### config.mk
export PLATFORM = ihp-sg13g2
export DESIGN_NAME = pass_tx_flat
export DESIGN_NICKNAME = d
export VERILOG_FILES = /design/src/rtl/pass_tx_pkg.sv /design/src/rtl/pass_tx_if.sv /design/src/rtl/pass_sym_timer.sv /design/src/rtl/pass_tx.sv /design/src/flat_wrapper.sv
export SDC_FILE = /design/constraint.sdc
export NUM_CORES = 1
export LEC_CHECK = 0
export BUFFER_PORTS_ARGS = -buffer_cell sg13g2_buf_2
export CORE_AREA = 18 18 81 84
export DETAILED_ROUTE_END_ITERATION = 8
export DIE_AREA = 0 0 99 102
export PLACE_DENSITY = 0.63
export SLEW_MARGIN = 10
export SYNTH_ARGS = -nofsm -noshare
export SYNTH_HDL_FRONTEND = slang
export SYNTH_SLANG_ARGS = --single-unit
### constraint.sdc
create_clock -name clk -period 0.8 [get_ports clk]
set_input_delay 0.24 -clock clk [delete_from_list [all_inputs] [get_ports clk]]
set_output_delay 0.24 -clock clk [all_outputs]
set_load 0.03 [all_outputs]
### src/rtl/pass_tx_pkg.sv
// Shared definitions for the dual-rail RZ transmitter: FSM encoding, link symbols, default timing.
package pass_tx_pkg;

  typedef enum logic [1:0] {
    IDLE = 2'd0,
    SYM  = 2'd1,
    GAP  = 2'd2
  } state_t;

  // {x, y} order; 2'b11 is never driven
  localparam logic [1:0] LINK_IDLE = 2'b00;
  localparam logic [1:0] LINK_ONE  = 2'b01;
  localparam logic [1:0] LINK_ZERO = 2'b10;

  localparam int DEF_BIT_CYC = 2;
  localparam int DEF_GAP_CYC = 1;

  function automatic int max2(input int a, input int b);
    return (a > b) ? a : b;
  endfunction

endpackage

### src/rtl/pass_tx_if.sv
// Word-side valid/ready handshake into the transmitter; master is the word source.
interface pass_tx_if #(
  parameter int DATA_W = 8
) ();
  logic [DATA_W-1:0] data_in;
  logic              valid_in;
  logic              ready_out;

  modport master (output data_in, output valid_in, input ready_out);
  modport slave  (input data_in, input valid_in, output ready_out);
endinterface

### src/rtl/pass_sym_timer.sv
// Load/terminal-count down-counter timing symbol and gap holds; tc is high while the count is zero.
// Loading N-1 on entry to a state yields exactly N cycles in that state; never wraps below zero.
module pass_sym_timer #(
  parameter int CNT_W = 2
) (
  input  logic             clk,
  input  logic             rst_n,
  input  logic             load,
  input  logic [CNT_W-1:0] load_val,
  output logic             tc
);
  logic [CNT_W-1:0] cnt;

  always_ff @(posedge clk or negedge rst_n) begin
    if (!rst_n) begin
      cnt <= '0;
    end else if (load) begin
      cnt <= load_val;
    end else if (cnt != '0) begin
      cnt <= cnt - 1'b1;
    end
  end

  assign tc = (cnt == '0);
endmodule

### src/rtl/pass_tx.sv
// Serializes a word MSB-first as dual-rail RZ symbols on (x, y); accept-to-first-symbol is one cycle.
// ready_out is high only in IDLE, so the source is stalled for the whole frame.
module pass_tx
  import pass_tx_pkg::*;
#(
  parameter int DATA_W  = 8,
  parameter int BIT_CYC = DEF_BIT_CYC,
  parameter int GAP_CYC = DEF_GAP_CYC
) (
  input  logic        clk,
  input  logic        rst_n,
  pass_tx_if.slave    word,
  output logic        x_out,
  output logic        y_out,
  output logic        busy,
  output logic        done
);
  localparam int IDX_W = (DATA_W > 1) ? $clog2(DATA_W) : 1;
  localparam int CNT_W = $clog2(max2(BIT_CYC, GAP_CYC) + 1);
  localparam logic [CNT_W-1:0] BIT_LD = CNT_W'(BIT_CYC - 1);
  localparam logic [CNT_W-1:0] GAP_LD = CNT_W'(GAP_CYC - 1);
  localparam logic [IDX_W-1:0] IDX_TOP = IDX_W'(DATA_W - 1);

  state_t            state, state_nxt;
  logic [DATA_W-1:0] sreg, sreg_nxt;
  logic [IDX_W-1:0]  idx, idx_nxt;
  logic              tmr_load;
  logic [CNT_W-1:0]  tmr_val;
  logic              tc;
  logic [1:0]        link_nxt;

  pass_sym_timer #(.CNT_W(CNT_W)) u_timer (
    .clk      (clk),
    .rst_n    (rst_n),
    .load     (tmr_load),
    .load_val (tmr_val),
    .tc       (tc)
  );

  always_ff @(posedge clk or negedge rst_n) begin
    if (!rst_n) begin
      state <= IDLE;
      sreg  <= '0;
      idx   <= '0;
      x_out <= 1'b0;
      y_out <= 1'b0;
    end else begin
      state          <= state_nxt;
      sreg           <= sreg_nxt;
      idx            <= idx_nxt;
      {x_out, y_out} <= link_nxt;
    end
  end

  always_comb begin
    state_nxt = state;
    sreg_nxt  = sreg;
    idx_nxt   = idx;
    tmr_load  = 1'b0;
    tmr_val   = BIT_LD;
    case (state)
      IDLE: begin
        if (word.valid_in) begin
          state_nxt = SYM;
          sreg_nxt  = word.data_in;
          idx_nxt   = IDX_TOP;
          tmr_load  = 1'b1;
          tmr_val   = BIT_LD;
        end
      end
      SYM: begin
        if (tc) begin
          state_nxt = GAP;
          tmr_load  = 1'b1;
          tmr_val   = GAP_LD;
        end
      end
      GAP: begin
        if (tc) begin
          if (idx == '0) begin
            state_nxt = IDLE;
          end else begin
            state_nxt = SYM;
            sreg_nxt  = sreg << 1;
            idx_nxt   = idx - 1'b1;
            tmr_load  = 1'b1;
            tmr_val   = BIT_LD;
          end
        end
      end
      default: state_nxt = IDLE;
    endcase
  end

  // Link pins are registered, so the code is derived from the state being entered
  always_comb begin
    link_nxt = LINK_IDLE;
    if (state_nxt == SYM) begin
      link_nxt = sreg_nxt[DATA_W-1] ? LINK_ONE : LINK_ZERO;
    end
  end

  assign word.ready_out = (state == IDLE);
  assign busy           = (state != IDLE);
  assign done           = (state == GAP) && tc && (idx == '0);
endmodule

### src/flat_wrapper.sv
// flat-port wrapper written by rule: the top's interface ports become plain ports
module pass_tx_flat import pass_tx_pkg::*;
#(
  parameter int DATA_W  = 8,
  parameter int BIT_CYC = DEF_BIT_CYC,
  parameter int GAP_CYC = DEF_GAP_CYC
)
  (clk, rst_n, x_out, y_out, busy, done, word_data_in, word_valid_in, word_ready_out);
  pass_tx_if #(.DATA_W(DATA_W)) word_i ();
  input  logic clk;
  input  logic rst_n;
  output logic x_out;
  output logic y_out;
  output logic busy;
  output logic done;
  input wire logic [$bits(word_i.data_in)-1:0] word_data_in;
  input wire logic [$bits(word_i.valid_in)-1:0] word_valid_in;
  output wire logic [$bits(word_i.ready_out)-1:0] word_ready_out;
  assign word_i.data_in = word_data_in;
  assign word_i.valid_in = word_valid_in;
  assign word_ready_out = word_i.ready_out;
  pass_tx #(.DATA_W(DATA_W), .BIT_CYC(BIT_CYC), .GAP_CYC(GAP_CYC)) u_core (.clk(clk), .rst_n(rst_n), .word(word_i), .x_out(x_out), .y_out(y_out), .busy(busy), .done(done));
endmodule
==> reports/metrics.csv, run 1 <==
stage,metric,value,unit
run_status,status,"finished, violations left",
run_status,violations,negative setup slack,
finish,syn_to_final_growth,41.0,%
synth,synth_area,0.00148,mm2
synth,yosys_warnings,1,
synth,synth_nets,98,
timing,worst_slack,-0.302,ns
clock_tree,clkTransAtPathRegs,0.06,ns
worst_setup_path,critPathLaunch,u_core.state[1]$_DFF_PN0_,
worst_setup_path,worst_r2r_endpoint,u_core.y_out$_DFF_PN0_,
drt,dr_wl_metal4,85,um
synth,syn_avg_cell_area,17.0,um2
finish,antenna_cells,0,
global_route,antenna_found_initial,0,
worst_setup_path,crit_path_end_kind,output port,
worst_setup_path,criticalPathCategory,flip-flop to output port,
global_route,grt_pass1_vias,846,
timing,tightest_slew,0.166,ns
synth,synth_seq_cells,17,
drt,wire_per_inst,21.8,um
clock_tree,cts_buffer_depth,2,
pwr,p_int,0.00250,W
pwr,peakVddDrop,16800,uV
floorplanning,placementRows,17,
synth,yosysSeqAreaShare,56.2,%
floorplanning,die_h,102,um
floorplanning,coreArea,0.00401,mm2
synth,yosysTopAreaCellShare,56.2,%
place,hpwlAfterDp,2230,um
pwr,power.density,1680,mW/mm2
synth,syn_inst,87,
place,gp_congestion,0.490,
finish,drive_above_1_share,37.5,%
worst_setup_path,cp.arrival,0.86,ns
drt,vias,808,
pwr,p_leak,130,nW
worst_setup_path,reg2reg_depth,8,
worst_setup_path,timing.rr.start,u_core.state[1]$_DFF_PN0_,
drt,wirelength_metal2,1750,um
drt,routed_wl,3140,um
floorplanning,io_pins,16,
clock_tree,htreeDepth,2,
timing,fin_crit_sh,138,%
pwr,seqPwrFrac,50.1,%
finish,layout_common_cells,"buf_2 (26), buf_1 (22), dfrbpq_1 (11)",
clock_tree,clkSinkCount,17,
pwr,swShare,28.7,%
synth,synth_top_area_cell,dfrbpq_1,
drt,metal3WireLength,1300,um
timing,clock.fmax,907,MHz
pwr,combPwrFrac,40.3,%
clock_tree,insertion_delay,0.19,ns
global_route,grtUsageTotal,4.70,%
pwr,power,0.00351,W
finish,multiInputGateArea,611,um2
synth,synthTopCellsByArea,"dfrbpq_1 (56%), a22oi_1 (6.6%), nand2_1 (4.9%)",
place,port_buffers,15,
worst_setup_path,critPathMaxFanout,2,
worst_hold_path,hold_path_class,primary input to flip-flop,
clock_tree,cts_buffers,5,
floorplanning,design.die.area,0.0101,mm2
worst_hold_path,worstHoldPathCells,3,
drt,drt_iter0_drc,42,
timing,drv_fanout,0,
finish,layout.nets,154,
timing,rsz0062_at_grt,yes,
worst_hold_path,min_to,u_core.sreg[0]$_DFFE_PN0P_,
synth,synth.distinct_cells,24,
finish,fill_cells,252,
floorplanning,tapCellCount,0,
global_route,grt_overflow_total,0,
timing,hold_violations,0,
floorplanning,chipWidth,99,um
timing,fin_crit,1.10,ns
drt,dr.pass1.iters,4,
finish,final_area,0.00209,mm2
global_route,grt_pass1_wl,5070,um
pwr,clkPwrFrac,9.6,%
timing,setup_viol,19,
global_route,grt_max_degree,9,
timing,slew_headroom,93.4,%
worst_setup_path,startpoint_type,flip-flop,
pwr,power_switching,0.00101,W
drt,ant_nets,0,
drt,vias_per_cell,5.61,
clock_tree,cts_tree,built,
worst_setup_path,crit_required,0.56,ns
timing,slew_violations,0,
worst_hold_path,hp-start,word_data_in[0],
floorplanning,initial_utilization,37.0,%
run,drv_cap,0,
timing,final.setup.tns,-4.02,ns
drt,route.detailed.drc,0,
finish,final_common_cell,buf_2,
timing,skew,0.00632,ns
worst_setup_path,rrSetupSlack,-0.26,ns
place,placed_cell_area,0.00185,mm2
finish,seq_area,844,um2
clock_tree,clockRootBuffer,buf_2,
## synth_stat cells (all sizes together)
cell and n:
a21o 1, a21oi 1, a22oi 9, and2 3, and3 2, buf 3, dfrbpq 17, inv 5
nand2 11, nand2b 1, nand3 8, nand4 2, nor2 8, nor2b 2, nor3 3, o21ai 6
or2 2, or3 1, or4 2
## sequential cells by signal, summed over array words and instances, names as in the netlist
| register | count |
|---|---|
| u_core.u_timer.cnt | 2 |
| u_core.y_out | 1 |
| u_core.idx | 3 |
| u_core.state | 2 |
| u_core.sreg | 8 |
| u_core.x_out | 1 |
## per-stage QoR
step / util [%] / setup slack, ns / instances / hold WS [ns]
after floorplan: - / -0.0861 / 87 / 0.268
after global placement: 46.1 / -0.0761 / 128 / 0.284
after detailed placement: 46.1 / -0.103 / 128 / 0.287
after CTS: 50.4 / -0.296 / 140 / 0.213
after global routing: 52.1 / -0.374 / 144 / 0.209
final: 52.1 / -0.302 / 144 / 0.220
## timing repair
action                                  CTS  global route
pin swaps                                 7             7
hold endpoints to repair                  0             0
resized for setup                        15            11
setup buffers                             4             5
hold buffers                              0             0
endpoints found under the setup margin   19            20
## final cells by class
cell class	instances	area share (%)
flip-flops and latches	17	40.4
repair buffers	52	26.0
clock buffers	5	2.17
multi-input cells	62	29.3
inverters	5	1.39
clock inverters	3	0.781
## layer usage
layer	vias up	part of all wire (%)	track usage (%)
Metal4	0	2.7	0.188
Metal1	429	-	-
Metal5	-	0	0
Metal2	362	56	12.3
Metal3	17	42	6.91
## worst max-delay path: stages (launching register included)
cell and delay, ns:
dfrbpq_2 0.21, nor2b_2 0.12, nand4_1 0.15, nor2_2 0.10
buf_8 0.09
## how the worst max path moves through the flow
stage / end
final: done
after global routing: done
after global placement: done
after floorplan: done
after CTS: done
after detailed placement: done
## kinds of logic (layout without fill, tap and decap cells)
group / count (synthesis) / after routing / share of synthesized area (%)
simple gates: 45 / 45 / 28.0
flops: 17 / 17 / 56.2
compound gates: 17 / 17 / 11.7
buf+inv: 8 / 65 / 4.04
## power by group through the flow
| stage | Combinational (W) | Clock (W) | Sequential, W |
|---|---|---|---|
| 2_1_floorplan | 0.000644 | 0 | 0.00180 |
| 3_3_place_gp | 0.00108 | 0 | 0.00174 |
| 3_5_place_dp | 0.00110 | 0 | 0.00176 |
| 4_1_cts | 0.00129 | 0.000345 | 0.00175 |
| 5_1_grt | 0.00156 | 0.000383 | 0.00178 |
| 6_report | 0.00141 | 0.000338 | 0.00176 |
Note: power is estimated with default switching activity, not from simulation.
==> run 2: changes to the inputs <==
--- a/config.mk
+++ b/config.mk
@@ -5,11 +5,14 @@
 export SDC_FILE = /design/constraint.sdc
 export NUM_CORES = 1
 export LEC_CHECK = 0
+export ABC_AREA = 1
 export BUFFER_PORTS_ARGS = -buffer_cell sg13g2_buf_2
+export CELL_PAD_IN_SITES_DETAIL_PLACEMENT = 1
+export CELL_PAD_IN_SITES_GLOBAL_PLACEMENT = 1
 export CORE_AREA = 18 18 81 84
 export DETAILED_ROUTE_END_ITERATION = 8
 export DIE_AREA = 0 0 99 102
-export PLACE_DENSITY = 0.63
+export PLACE_DENSITY = 0.75
 export SLEW_MARGIN = 10
 export SYNTH_ARGS = -nofsm -noshare
 export SYNTH_HDL_FRONTEND = slang
==> constraint.sdc (replaced) <==
create_clock -name clk -period 1.3 [get_ports clk]
set_input_delay 0.39 -clock clk [delete_from_list [all_inputs] [get_ports clk]]
set_output_delay 0.39 -clock clk [all_outputs]
set_load 0.03 [all_outputs]
==> reports/metrics.csv, run 2 <==
stage,metric,value,unit
synth,syn_inst,98,
synth,yosysMostFrequentCell,nand2_1,
worst_setup_path,crit_path_end_kind,output port,
drt,vias,691,
clock_tree,cts_buffer_depth,2,
floorplanning,tapCellCount,0,
worst_setup_path,cp.arrival,0.80,ns
synth,yosys_warnings,1,
finish,fill_cells,299,
global_route,grt_pass1_wl,4730,um
drt,route.detailed.drc,0,
synth,synth_nets,109,
finish,drive_above_1_share,31.3,%
worst_setup_path,criticalPathCategory,flip-flop to output port,
worst_setup_path,cp_top_family,simple AND/OR/NAND/NOR gates,
timing,final.setup.tns,0,ns
synth,synth.distinct_cells,18,
finish,regMostFlops,u_core.sreg,
synth,syn_avg_cell_area,15.3,um2
synth,yosysTopAreaCellShare,55.6,%
drt,ant_nets,0,
clock_tree,clkTransAtPathRegs,0.06,ns
worst_setup_path,critPathBufInv,2,
global_route,grtUsageTotal,4.35,%
floorplanning,chipWidth,99,um
worst_setup_path,worst_path_max_delay_cell,dfrbpq_2,
timing,holdWs,0.308,ns
place,hpwlAfterDp,2170,um
timing,slew_headroom,90.5,%
global_route,antenna_found_initial,0,
timing,fin_crit,1.19,ns
finish,layout.nets,138,
global_route,grt_max_degree,9,
finish,largest_registers,"u_core.sreg: 8 flops, u_core.idx: 3 flops",
place,placedCellCount,116,
pwr,peakVddDrop,5050,uV
clock_tree,htreeDepth,2,
clock_tree,insertion_delay,0.19,ns
place,gp_congestion,0.476,
clock_tree,clockRootBuffer,buf_2,
synth,synth_seq_cells,17,
run,drv_cap,0,
synth,synthTopCellsByArea,"dfrbpq_1 (56%), nand2_1 (16%), nor2_2 (3.6%)",
timing,clock.fmax,837,MHz
drt,vias_per_cell,5.40,
floorplanning,coreArea,0.00401,mm2
clock_tree,holdBufCountCts,0,
floorplanning,die_h,102,um
finish,syn_to_final_growth,19.2,%
pwr,p_leak,134,nW
pwr,power.density,1060,mW/mm2
global_route,grt_pass1_vias,769,
finish,antenna_cells,0,
floorplanning,io_pins,16,
timing,slew_violations,0,
worst_setup_path,cpPeakStageDelay,0.22,ns
timing,skew,0.00585,ns
drt,routed_wl,2760,um
timing,hold_violations,0,
finish,largest_reg_flops,8,
finish,final_common_cell,nand2_1,
floorplanning,placementRows,17,
drt,drt_iter0_drc,50,
run_status,status,"finished, final reports clean",
synth,synth_area,0.00150,mm2
timing,rsz0062_at_grt,no,
timing,setup_viol,0,
floorplanning,design.die.area,0.0101,mm2
clock_tree,cts_buffers,5,
synth,ys.flop_type,dfrbpq_1,
drt,wire_per_inst,21.5,um
timing,drv_fanout,0,
synth,synth_common_cells,"nand2_1 (34), dfrbpq_1 (17), inv_1 (9), nand3_1 (6), nor2_1 (6)",
worst_setup_path,startpoint_type,flip-flop,
finish,layout_common_cells,"nand2_1 (31), buf_2 (19), dfrbpq_1 (13)",
clock_tree,clkSinkCount,17,
floorplanning,initial_utilization,37.4,%
synth,synth_top_area_cell,dfrbpq_1,
worst_setup_path,critPathMaxFanout,4,
global_route,grt_overflow_total,0,
place,port_buffers,15,
drt,dr.pass1.iters,4,
worst_setup_path,worstPathCellList,inv_4 -> nand2_2 -> nor2_2 -> nand2_2 -> nor2_2 -> buf_8,
timing,fin_crit_sh,91.9,%
clock_tree,cts_tree,built,
finish,final-instance-count-excl-fill,128,
timing,tightest_slew,0.238,ns
worst_hold_path,hold_path_class,flip-flop to flip-flop,
synth,yosysSeqAreaShare,55.6,%
worst_setup_path,crit_required,0.91,ns
[run 2: changes by cell type after synthesis, sizes merged, moves of 2 or more]
cell / change
inv: +5
nand4: -2
or4: -2
nor2: +3
and3: -2
nand2: +26
nand3: -2
o21ai: -2
a22oi: -8
or2: -2
and2: -3
buf: -2
[run 2: power by group]
part / switching [W] / internal, W
combinational: 0.000347 / 0.000221
sequential: 0.000103 / 0.00103
clock: 0.000122 / 0.0000834
[run 2: final cells by class]
class,count,area (um2),share of cell area (%)
flip-flops and latches,17,840,47.0
multi-input cells,70,615,34.4
repair buffers,23,209,11.7
inverters,10,61.7,3.45
clock buffers,5,45.4,2.54
clock inverters,3,16.3,0.914
[run 2: kinds of logic after synthesis]
logic type | share of synthesized area (%)
AOI/OAI and AO/OA | 5.45
buffers and inverters | 4.60
DFF | 55.6
and+or+nand+nor | 34.4
[run 2: stage by stage]
stage / setup slack [ns] / total power, W / area (um2) / utilization (%)
floorplan: 0.203 / 0.00150 / 1500 / -
global placement: 0.117 / 0.00165 / 1650 / 41.3
detailed placement: 0.116 / 0.00167 / 1650 / 41.3
CTS: 0.0205 / 0.00189 / 1730 / 43.1
global route: 0.00358 / 0.00205 / 1790 / 44.6
finish: 0.105 / 0.00190 / 1790 / 44.6
[run 2: path summary, 6_finish.rpt]
kind,end,depth (start not counted),slack [ns],startpoint
min,u_core.u_timer.cnt[0]$_DFFE_PN0P_,1,0.31,u_core.u_timer.cnt[0]$_DFFE_PN0P_
max reg2reg,u_core.idx[1]$_DFFE_PN0P_,8,0.26,u_core.state[0]$_DFF_PN0_
min in group asynchronous,u_core.sreg[2]$_DFFE_PN0P_,1,0.39,rst_n
max in group asynchronous,u_core.state[0]$_DFF_PN0_,2,0.61,rst_n
min reg2reg,u_core.u_timer.cnt[0]$_DFFE_PN0P_,1,0.31,u_core.u_timer.cnt[0]$_DFFE_PN0P_
max,done,6,0.11,u_core.state[0]$_DFF_PN0_
[run 2: timing repair]
| action | 4_1_cts | 5_1_grt |
|---|---|---|
| resized for setup | 4 | 8 |
| endpoints found under the setup margin | 1 | 1 |
| pin swaps | 0 | 1 |
| setup buffers | 0 | 4 |
[run 2: per-layer routing]
layer   vias to the layer above  track usage [%]  routed length [um]
Metal1                      378                -                   -
Metal2                      307             10.9                1550
Metal3                        6             6.87                1180
Metal4                        0                0                  25
Metal5                        -                0                   0
==> run 3: changes to the inputs <==
--- a/config.mk
+++ b/config.mk
@@ -7,7 +7,7 @@
 export LEC_CHECK = 0
 export ABC_AREA = 1
 export BUFFER_PORTS_ARGS = -buffer_cell sg13g2_buf_2
-export CELL_PAD_IN_SITES_DETAIL_PLACEMENT = 1
+export CELL_PAD_IN_SITES_DETAIL_PLACEMENT = 0
 export CELL_PAD_IN_SITES_GLOBAL_PLACEMENT = 1
 export CORE_AREA = 18 18 81 84
 export DETAILED_ROUTE_END_ITERATION = 8
==> reports/metrics.csv, run 3 (same netlist as run 2, synthesis figures left out) <==
stage,metric,value,unit
place,hpwlAfterDp,1940,um
drt,ant_nets,0,
floorplanning,coreArea,0.00401,mm2
drt,wire_per_inst,20.0,um
global_route,grt_overflow_total,0,
timing,hold_violations,0,
global_route,grtUsageTotal,4.02,%
pwr,peakVddDrop,10900,uV
floorplanning,initial_utilization,37.4,%
run,drv_cap,0,
pwr,p_leak,145,nW
finish,largest_reg_flops,8,
finish,largest_registers,"u_core.sreg: 8 flops, u_core.idx: 3 flops",
worst_setup_path,criticalPathCategory,flip-flop to output port,
timing,fin_crit_sh,92.6,%
finish,multiInputGateArea,615,um2
clock_tree,clkSinkCount,17,
drt,vias_per_cell,5.50,
worst_hold_path,hold_path_class,flip-flop to flip-flop,
pwr,p_int,0.00133,W
timing,fin_crit,1.20,ns
clock_tree,cts_buffers,5,
timing,slew_headroom,90.4,%
global_route,grt_pass1_vias,724,
clock_tree,cts_buffer_depth,2,
timing,setup_viol,0,
place,gp_congestion,0.476,
pwr,power_switching,0.000559,W
finish,syn_to_final_growth,19.1,%
clock_tree,insertion_delay,0.19,ns
clock_tree,clkTransAtPathRegs,0.05,ns
worst_setup_path,crit_path_end_kind,output port,
finish,final_area,0.00179,mm2
timing,skew,0.00611,ns
pwr,clkPwrFrac,10.8,%
floorplanning,design.die.area,0.0101,mm2
worst_setup_path,crit_required,0.91,ns
finish,layout_common_cells,"nand2_1 (31), buf_2 (19), dfrbpq_1 (13)",
drt,dr.pass1.iters,4,
timing,drv_fanout,0,
finish,drive_above_1_share,30.5,%
global_route,grt_max_degree,9,
drt,route.detailed.drc,0,
worst_setup_path,startpoint_type,flip-flop,
timing,rsz0062_at_grt,no,
finish,antenna_cells,0,
drt,drt_iter0_drc,47,
worst_setup_path,cp.arrival,0.81,ns
place,port_buffers,15,
worst_setup_path,reg2reg_depth,6,
place,placed_cell_area,0.00165,mm2
pwr,combPwrFrac,29.2,%
run_status,status,"finished, final reports clean",
timing,final.setup.tns,0,ns
pwr,seqPwrFrac,60.0,%
floorplanning,placementRows,17,
finish,final_common_cell,nand2_1,
finish,fill_cells,262,
pwr,power.density,1060,mW/mm2
clock_tree,htreeDepth,2,
floorplanning,tapCellCount,0,
floorplanning,chipWidth,99,um
clock_tree,cts_tree,built,
global_route,grt_pass1_wl,4330,um
floorplanning,io_pins,16,
global_route,antenna_found_initial,0,
drt,vias,704,
drt,routed_wl,2560,um
timing,clock.fmax,831,MHz
finish,regMostFlops,u_core.sreg,
floorplanning,die_h,102,um
timing,tightest_slew,0.241,ns
worst_setup_path,critPathMaxFanout,3,
timing,slew_violations,0,
clock_tree,clockRootBuffer,buf_2,
pwr,swShare,29.6,%
finish,seq_area,840,um2
clock_tree,holdBufCountCts,0,
worst_hold_path,worstHoldPathCells,1,
finish,layout.nets,138,
-- run 3: critical path, stage by stage, from the launching register on --
cell and delay, ns:
dfrbpq_2 0.20, inv_1 0.05, nand2_2 0.06, nor2_2 0.08
nand2_2 0.07, nor2_2 0.07, buf_8 0.09
-- run 3: final cells by class --
cell class	count	share of cell area [%]
clock inverters	3	0.915
repair buffers	23	11.7
multi-input cells	70	34.5
clock buffers	5	2.54
flip-flops and latches	17	47.1
inverters	10	3.35
-- run 3: path summary, 6_finish.rpt --
path                       slack, ns                                 to                         startpoint
setup / recovery                 0.1                               done  u_core.u_timer.cnt[0]$_DFFE_PN0P_
hold / removal                  0.30  u_core.u_timer.cnt[0]$_DFFE_PN0P_  u_core.u_timer.cnt[0]$_DFFE_PN0P_
setup reg to reg                0.31          u_core.idx[1]$_DFFE_PN0P_          u_core.idx[0]$_DFFE_PN0P_
hold reg to reg                 0.30  u_core.u_timer.cnt[0]$_DFFE_PN0P_  u_core.u_timer.cnt[0]$_DFFE_PN0P_
max in group asynchronous       0.61             u_core.x_out$_DFF_PN0_                              rst_n
min in group asynchronous       0.39         u_core.sreg[2]$_DFFE_PN0P_                              rst_n
-- run 3: power groups by stage --
| stage | sequential [W] | combinational, W | clock (W) |
|---|---|---|---|
| finish | 0.00113 | 0.000552 | 0.000203 |
| global route | 0.00115 | 0.000635 | 0.000235 |
| CTS | 0.00113 | 0.000533 | 0.000211 |
| detailed placement | 0.00113 | 0.000527 | 0 |
| global placement | 0.00113 | 0.000519 | 0 |
| floorplan | 0.00113 | 0.000370 | 0 |
-- run 3: timing repair --
| action | in CTS | in global routing |
|---|---|---|
| endpoints found under the setup margin | 1 | 1 |
| setup buffers | 0 | 4 |
| hold endpoints to repair | 0 | 0 |
| pin swaps | 0 | 1 |
| gates resized for setup | 3 | 8 |
| cloned | 0 | 0 |
-- run 3: through the flow --
stage	setup slack (ns)	power (W)	hold WS (ns)	cells	utilization [%]
6_report	0.0960	0.00189	0.300	128	44.5
5_1_grt	0.00348	0.00202	0.322	128	44.5
4_1_cts	0.00169	0.00187	0.314	124	43.0
3_5_place_dp	0.130	0.00166	0.298	116	41.3
3_3_place_gp	0.117	0.00165	0.285	116	41.3
2_1_floorplan	0.203	0.00150	0.277	98	-
-- run 3: metal layers --
| metal | wire length (um) | GRT usage [%] | vias up |
|---|---|---|---|
| Metal1 | - | - | 379 |
| Metal2 | 1370 | 9.78 | 317 |
| Metal3 | 1170 | 6.58 | 8 |
| Metal4 | 21 | 0 | 0 |
| Metal5 | 0 | 0 | - |
